File: config.mk
export PLATFORM = ihp-sg13g2
export DESIGN_NAME = serial_signmag_decoder
export DESIGN_NICKNAME = d
export VERILOG_FILES = /design/src/rtl/alu_pkg.sv /design/src/rtl/serial_negate_cell.sv /design/src/rtl/serial_signmag_decoder.sv
export SDC_FILE = /design/constraint.sdc
export NUM_CORES = 1
export LEC_CHECK = 0
export ABC_AREA = 1
export BUFFER_PORTS_ARGS = -buffer_cell sg13g2_buf_4
export CAP_MARGIN = 20
export CORE_ASPECT_RATIO = 0.7
export CORE_UTILIZATION = 40
export DETAILED_ROUTE_END_ITERATION = 8
export PLACE_DENSITY = 0.67
export SLEW_MARGIN = 20
export SYNTH_ARGS = -nofsm -noshare
export SYNTH_HDL_FRONTEND = slang
export SYNTH_HIERARCHICAL = 1
export SYNTH_SLANG_ARGS = --single-unit
File: constraint.sdc
create_clock -name clk -period 1.88 [get_ports clk]
set_clock_uncertainty 0.15 [all_clocks]
set_input_delay 0.376 -clock clk [delete_from_list [all_inputs] [get_ports clk]]
set_output_delay 0.376 -clock clk [all_outputs]
set_load 0.05 [all_outputs]
File: src/rtl/alu_pkg.sv
`default_nettype none
// ============================================================================
// alu_pkg : shared types and constants for the serial ALU helpers
// Rev 1.0 : initial release
// ============================================================================
package alu_pkg;

   localparam int unsigned c_default_width = 8;

   typedef enum logic [1:0] {
      IDLE = 2'd0,
      RUN  = 2'd1,
      DONE = 2'd2
   } state_e;

   // Counter must reach WIDTH itself, hence the +1.
   function automatic int unsigned cnt_width(input int unsigned width);
      return $clog2(width + 1);
   endfunction

endpackage
`default_nettype wire

File: src/rtl/serial_negate_cell.sv
`default_nettype none
// ============================================================================
// serial_negate_cell : one-bit serial two's-complement negation step
// Rev 1.0 : initial release
// ============================================================================
module serial_negate_cell (
   input  logic clk,
   input  logic rst_n,
   input  logic bit_in,
   input  logic negate,
   input  logic clear,
   output logic bit_out
);

   logic seen_one_q, seen_one_d;

   // Copy bits up to and including the first 1, invert everything after it.
   always_comb begin
      seen_one_d = clear ? 1'b0 : (seen_one_q | bit_in);
      bit_out    = bit_in ^ (negate & seen_one_q);
   end

   always_ff @(posedge clk or negedge rst_n) begin
      if (!rst_n) begin
         seen_one_q <= 1'b0;
      end else begin
         seen_one_q <= seen_one_d;
      end
   end

endmodule
`default_nettype wire

File: src/rtl/serial_signmag_decoder.sv
`default_nettype none
// ============================================================================
// serial_signmag_decoder : LSB-first bit-serial two's-complement to sign-magnitude
// Rev 1.0 : initial release
// ============================================================================
module serial_signmag_decoder
   import alu_pkg::*;
#(
   parameter int unsigned WIDTH = c_default_width
) (
   input  logic             clk,
   input  logic             rst_n,
   input  logic [WIDTH-1:0] in_data,
   input  logic             in_valid,
   output logic             in_ready,
   output logic             out_sign,
   output logic [WIDTH-1:0] out_mag,
   output logic             out_min,
   output logic             out_valid,
   input  logic             out_ready
);

   localparam int unsigned      CNT_W  = cnt_width(WIDTH);
   localparam logic [CNT_W-1:0] c_last = CNT_W'(WIDTH);
   localparam logic [WIDTH-1:0] c_min  = {1'b1, {(WIDTH-1){1'b0}}};

   state_e           state_q, state_d;
   logic             ready_en_q;
   logic [CNT_W-1:0] cnt_q, cnt_d;
   logic [WIDTH-1:0] shift_q, shift_d;
   logic [WIDTH-1:0] work_q, work_d;
   logic             sign_q, sign_d;
   logic             out_sign_q, out_sign_d;
   logic [WIDTH-1:0] out_mag_q, out_mag_d;
   logic             out_min_q, out_min_d;
   logic             accept;
   logic             bits_done;
   logic             result_bit;

   assign accept    = in_valid & in_ready;
   assign bits_done = (cnt_q == c_last);

   serial_negate_cell u_negate_cell (
      .clk     (clk),
      .rst_n   (rst_n),
      .bit_in  (shift_q[0]),
      .negate  (sign_q),
      .clear   (accept),
      .bit_out (result_bit)
   );

   // State register; ready_en_q keeps in_ready low until the first edge out of reset.
   always_ff @(posedge clk or negedge rst_n) begin
      if (!rst_n) begin
         state_q    <= IDLE;
         ready_en_q <= 1'b0;
      end else begin
         state_q    <= state_d;
         ready_en_q <= 1'b1;
      end
   end

   always_comb begin
      state_d = state_q;
      case (state_q)
         IDLE:    if (accept)    state_d = RUN;
         RUN:     if (bits_done) state_d = DONE;
         DONE:    if (out_ready) state_d = IDLE;
         default:                state_d = IDLE;
      endcase
   end

   always_comb begin
      in_ready  = (state_q == IDLE) & ready_en_q;
      out_valid = (state_q == DONE);
      out_sign  = out_sign_q;
      out_mag   = out_mag_q;
      out_min   = out_min_q;
   end

   // Result bits enter work_q at the MSB so the LSB-first walk lands in place.
   always_comb begin
      cnt_d      = cnt_q;
      shift_d    = shift_q;
      work_d     = work_q;
      sign_d     = sign_q;
      out_sign_d = out_sign_q;
      out_mag_d  = out_mag_q;
      out_min_d  = out_min_q;
      if (accept) begin
         shift_d = in_data;
         sign_d  = in_data[WIDTH-1];
         cnt_d   = '0;
         work_d  = '0;
      end else if (state_q == RUN) begin
         if (!bits_done) begin
            shift_d = {1'b0, shift_q[WIDTH-1:1]};
            work_d  = {result_bit, work_q[WIDTH-1:1]};
            cnt_d   = cnt_q + CNT_W'(1);
         end else begin
            out_sign_d = sign_q;
            out_mag_d  = work_q;
            out_min_d  = sign_q & (work_q == c_min);
         end
      end
   end

   always_ff @(posedge clk or negedge rst_n) begin
      if (!rst_n) begin
         cnt_q      <= '0;
         shift_q    <= '0;
         work_q     <= '0;
         sign_q     <= 1'b0;
         out_sign_q <= 1'b0;
         out_mag_q  <= '0;
         out_min_q  <= 1'b0;
      end else begin
         cnt_q      <= cnt_d;
         shift_q    <= shift_d;
         work_q     <= work_d;
         sign_q     <= sign_d;
         out_sign_q <= out_sign_d;
         out_mag_q  <= out_mag_d;
         out_min_q  <= out_min_d;
      end
   end

endmodule
`default_nettype wire

==> impl_metrics.csv, run 1 <==
group,metric,value,unit
global_route,grt_max_degree,9,
layout,drive_gt1_frac,0.204,
floorplanning,chipWidth,138,um
setup_path,regToRegSetupSlack,550,ps
yosys,syn_area_per_cell,16.9,um^2
setup_path,startpoint_type,"register",
global_route,grt_pass1_vias,1328,
sta,slew_headroom,0.895,
clocking,clock_latency,230,ps
setup_path,reg2reg_from,"state_q[0]",
layout,diodes,0,
place,post-dp-hpwl,3440,um
place,place.gp.congestion,0.467,
place,dp_slack,532,ps
layout,utilization,0.485,
sta,setup_viol,0,
clocking,cts_root_buf,"buf_4",
clocking,ctsResizeCount,0,
floorplanning,start_util,0.423,
worst_hold_path,worstHoldStart,"out_sign",
drt,viasPerCell,5.53,
drt,antenna_left,0,
yosys,syn_area,2940,um^2
drt,drc,0,
sta,rsz0062_at_grt,"false",
floorplanning,io_pins,24,
floorplanning,die_area,14700,um^2
sta,setup_slack,555,ps
yosys,synth-seq-cells,35,
yosys,synthTopCellsByArea,"dfrbpq_1, nand2_1, a21oi_1",
drt,vias,1194,
setup_path,r2r_end,"work_q[0]",
setup_path,crit_fanout,8,
layout,nNetsFinal,225,
setup_path,rr_worst_depth,7,
drt,wl,4510,um
floorplanning,nWellTaps,0,
setup_path,crit_type,"reg -> reg",
sta,setup_tns,0,ps
clocking,cts_tree,"done",
global_route,grt_first_pass_wirelength,7650,um
yosys,syn-instance-count,174,
setup_path,worst-endpoint-arrival,1280,ps
clocking,cts_made_buffers,9,
yosys,seq_area_frac_synth,0.583,
pwr,power-per-cell-area,807,nW/um^2
clocking,hold_buffers,0,
clocking,postCtsSetupBuffers,0,
sta,worst_pin_slew,263,ps
drt,wl_per_cell,20.9,um
global_route,antenna_found_initial,0,
sta,drv_fanout,0,
layout,area_delta_synth_final,14.7,%
clocking,cts.sinks,35,
drt,dr.pass1.iters,4,
floorplanning,die_h,107,um
worst_hold_path,min_path_cells,2,
worst_hold_path,min_to,"out_sign",
drt,drt_iter0_markers,65,
yosys,yosysWarnings,4,
sta,min_period_over_period,0.705,
layout,fill_cells,425,
sta,hold_slack,140,ps
yosys,synth_top_cell_area_share,0.583,
sta,hold_viol_final,0,
pwr,total_power,2730,uW
global_route,grt_overflow_total,0,
pwr,vdd_drop_max,16.7,mV
clocking,clk_path_buf_depth,2,
clocking,htreeDepth,3,
run_status,outcome,"complete, no violations",
setup_path,critPathCaptureType,"register",
floorplanning,rows,18,
sta,max_clock_freq,755,MHz
global_route,grt_use_total,0.0480,
setup_path,worstPathRequired,1840,ps
sta,maxSlewViolCount,0,
pwr,power_leakage,0.238,uW
worst_hold_path,hold_class,"reg -> reg",
yosys,synth_top_cell_by_area,"dfrbpq_1",
place,io_buffers,23,
flow_run,cap_violations,0,
yosys,synth_cell_types,24,
floorplanning,core_area,6960,um^2
clocking,cts.clk_slew.worst_paths,40,ps
yosys,synth_flop_cell,"dfrbpq_1",
yosys,syn_nets,186,
sta,post-route-min-period,1330,ps
## synthesized netlist by cell type, types with 2 or more instances
library cell,instances
nand2_1,34
nand3_1,14
dfrbpq_1,35
nor3_1,2
inv_2,3
nand2_2,4
nor2_1,15
a21oi_1,14
nor2_2,2
buf_8,2
buf_4,3
inv_1,17
xnor2_1,2
nand4_1,3
nor2b_1,4
o21ai_1,11
inv_4,2
## final cells by class
class | instances | area, um^2 | share of cell area
inverters | 22 | 136 | 0.0403
clock buffers | 9 | 131 | 0.0387
tie cells | 1 | 7.26 | 0.00215
clock inverters | 5 | 27.2 | 0.00806
multi-input cells | 109 | 940 | 0.278
repair buffers | 35 | 421 | 0.125
flip-flops and latches | 35 | 1710 | 0.508
## metal layers
layer	track usage	wire, um
Metal3	0.0852	2270
Metal4	0	54
Metal5	0	2
Metal2	0.110	2180
## report_power, final
group          internal [uW]  switching (uW)
combinational            307             513
sequential              1420             125
clock                    183             172
## cells by family after synthesis
kind of cell / count (synthesis) / share of synthesized area
flops: 35 / 0.583
buf+inv: 29 / 0.0956
other cells: 1 / 0.00247
compound gates: 26 / 0.0820
simple gates: 81 / 0.227
xor+xnor: 2 / 0.00986
## worst max-delay path, cell delays in order, from the launching register on
cell      delay [ps]
dfrbpq_1         260
inv_4             40
nor2_2            90
nand2_2          120
buf_1            170
nand2_2           80
buf_1            200
o21ai_1           80
## cells in the final DEF (no fill, tap or decap), types with 4 or more instances in the layout
| cell type | instances |
|---|---|
| nand3_1 | 14 |
| nand2_1 | 34 |
| dfrbpq_1 | 35 |
| nor2_1 | 15 |
| buf_4 | 32 |
| nor2b_1 | 4 |
| inv_1 | 22 |
| nand2_2 | 4 |
| a21oi_1 | 14 |
| o21ai_1 | 11 |
| buf_1 | 12 |
## registers in the layout, summed over array words and instances, names as in the netlist
name	count
out_mag	8
shift_q	8
work_q	8
cnt_q	4
state_q	2
out_min	1
out_sign	1
ready_en_q	1
sign_q	1
u_negate_cell/seen_one_q	1
## stage by stage
| step | cells | instance area (um^2) |
|---|---|---|
| floorplan | 174 | 2940 |
| global placement | 202 | 3220 |
| detailed placement | 202 | 3220 |
| CTS | 216 | 3380 |
| global route | 216 | 3380 |
| finish | 216 | 3380 |
## how the worst max path moves through the flow
stage / start / to / slack [ps] / cells after the start
finish: state_q[0] / work_q[0] / 550 / 7
global route: state_q[0] / out_mag[7] / 400 / 7
CTS: state_q[0] / out_mag[6] / 540 / 7
detailed placement: in_valid / work_q[5] / 530 / 5
global placement: in_valid / work_q[4] / 560 / 5
floorplan: state_q[0] / in_ready / 620 / 1
Note: power is estimated with default switching activity, not from simulation.
==> run 2, diff against run 1 <==
==> constraint.sdc (replaced) <==
create_clock -name clk -period 1.3 [get_ports clk]
set_clock_uncertainty 0.15 [all_clocks]
set_input_delay 0.26 -clock clk [delete_from_list [all_inputs] [get_ports clk]]
set_output_delay 0.26 -clock clk [all_outputs]
set_load 0.05 [all_outputs]
==> impl_metrics.csv, run 2 (synthesis gave the netlist of run 1 again) <==
group,metric,value,unit
place,post-dp-hpwl,3740,um
global_route,antenna_found_initial,0,
worst_hold_path,worstHoldStart,"in_data[7]",
sta,drv_fanout,0,
worst_hold_path,hold_class,"in -> reg",
sta,setup_tns,0,ps
sta,hold_slack,71.5,ps
clocking,hold_buffers,0,
floorplanning,start_util,0.423,
setup_path,regToRegSetupSlack,60,ps
flow_run,cap_violations,0,
layout,layout_common_cells,"dfrbpq_1, nand2_1, buf_4",
floorplanning,io_pins,24,
floorplanning,core_area,6960,um^2
sta,rsz0062_at_grt,"false",
layout,fill_cells,424,
setup_path,crit_type,"reg -> reg",
clocking,clock_latency,220,ps
place,place.gp.congestion,0.461,
sta,hold_viol_final,0,
setup_path,critical_path.cell_chain,"nor2_2 > nand3_1 > buf_4 > buf_2 > nor2b_1 > a21oi_1 > nand2_1",
pwr,power_leakage,0.236,uW
sta,min_period_over_period,0.951,
clocking,postCtsSetupBuffers,0,
setup_path,worstPathRequired,1250,ps
clocking,clk_path_buf_depth,2,
run_status,outcome,"complete, no violations",
setup_path,cp_slowest_cell,"dfrbpq_1",
setup_path,worst-path-buf-inv,2,
layout,diodes,0,
drt,wl_per_cell,21.6,um
drt,antenna_left,0,
pwr,power-per-cell-area,1160,nW/um^2
setup_path,startpoint_type,"register",
global_route,grt_max_degree,9,
setup_path,worst_path_largest_cell_delay,230,ps
clocking,cts.clk_slew.worst_paths,40,ps
sta,worst_pin_slew,208,ps
clocking,cts_made_buffers,9,
drt,drc,0,
setup_path,crit_family,"simple AND/OR/NAND/NOR gates",
floorplanning,chipWidth,138,um
setup_path,rr_worst_depth,7,
drt,vias,1192,
floorplanning,die_area,14700,um^2
sta,slew_headroom,0.917,
clocking,htreeDepth,3,
sta,post-route-min-period,1240,ps
setup_path,r2r_end,"shift_q[5]",
global_route,grt_first_pass_wirelength,7870,um
global_route,grt_pass1_vias,1293,
layout,drive_gt1_frac,0.222,
global_route,grt_overflow_total,0,
setup_path,crit_fanout,7,
worst_hold_path,min_to,"sign_q",
drt,drt_iter0_markers,35,
worst_hold_path,min_path_cells,3,
global_route,grt_use_total,0.0509,
sta,setup_viol,0,
clocking,cts.sinks,35,
setup_path,critPathCaptureType,"register",
clocking,cts_root_buf,"buf_4",
layout,final_common_cell,"dfrbpq_1",
drt,dr.pass1.iters,4,
drt,wl,4760,um
setup_path,worst-endpoint-arrival,1190,ps
layout,nNetsFinal,230,
floorplanning,nWellTaps,0,
place,io_buffers,23,
sta,maxSlewViolCount,0,
clocking,ctsResizeCount,0,
pwr,vdd_drop_max,10.5,mV
drt,viasPerCell,5.39,
clocking,cts_tree,"done",
setup_path,reg2reg_from,"state_q[0]",
sta,max_clock_freq,809,MHz
floorplanning,rows,18,
floorplanning,die_h,107,um
layout,area_delta_synth_final,16.6,%
==> run 2: cell types whose count changed in the layout (fill, tap and decap cells not counted), sizes merged <==
cell,delta
buf,+5
==> run 2: metal layers <==
metal | track usage | routed length, um | vias to the layer above | part of all wire
Metal1 | - | - | 673 | -
Metal2 | 0.122 | 2490 | 513 | 0.52
Metal3 | 0.0868 | 2240 | 6 | 0.47
Metal4 | 0 | 28 | 0 | 0.0059
Metal5 | 0 | 0 | - | 0
==> run 2: worst max-delay path by stage <==
stage | start | to | slack (ps) | depth (start not counted)
floorplan | state_q[0] | in_ready | 150 | 1
global placement | state_q[0] | out_mag[5] | 150 | 6
detailed placement | state_q[0] | shift_q[5] | 100 | 7
CTS | state_q[1] | out_valid | 80 | 3
global route | state_q[0] | shift_q[5] | 8 | 7
finish | state_q[0] | shift_q[5] | 60 | 7
==> run 2: per-stage QoR <==
step | worst slack (ps) | power (uW) | std cells | cell area, um^2 | util
floorplan | 152 | 3130 | 174 | 2940 | -
global placement | 155 | 3480 | 207 | 3270 | 0.471
detailed placement | 100 | 3500 | 207 | 3270 | 0.471
CTS | 84.1 | 4030 | 221 | 3430 | 0.493
global route | 8.20 | 4240 | 221 | 3430 | 0.493
finish | 64.0 | 3990 | 221 | 3430 | 0.493
==> run 2: final cells by class <==
| type | count | area [um^2] | share of cell area |
|---|---|---|---|
| flip-flops and latches | 35 | 1710 | 0.499 |
| clock inverters | 5 | 27.2 | 0.00793 |
| tie cells | 1 | 7.26 | 0.00211 |
| repair buffers | 40 | 477 | 0.139 |
| clock buffers | 9 | 131 | 0.0381 |
| multi-input cells | 109 | 940 | 0.274 |
| inverters | 22 | 136 | 0.0396 |
==> run 2: worst reg2reg max path, delay by kind of cell, from the launching register on <==
kind | cells | stage delay, ps
flip-flops | 1 | 230
AO/OA/AOI/OAI | 1 | 40
AND/OR/NAND/NOR | 4 | 440
buffers and inverters | 2 | 260
==> run 2: power breakdown <==
group	switching (uW)	internal [uW]
registers	179	2060
clock network	248	265
logic	757	475
total	1180	2800
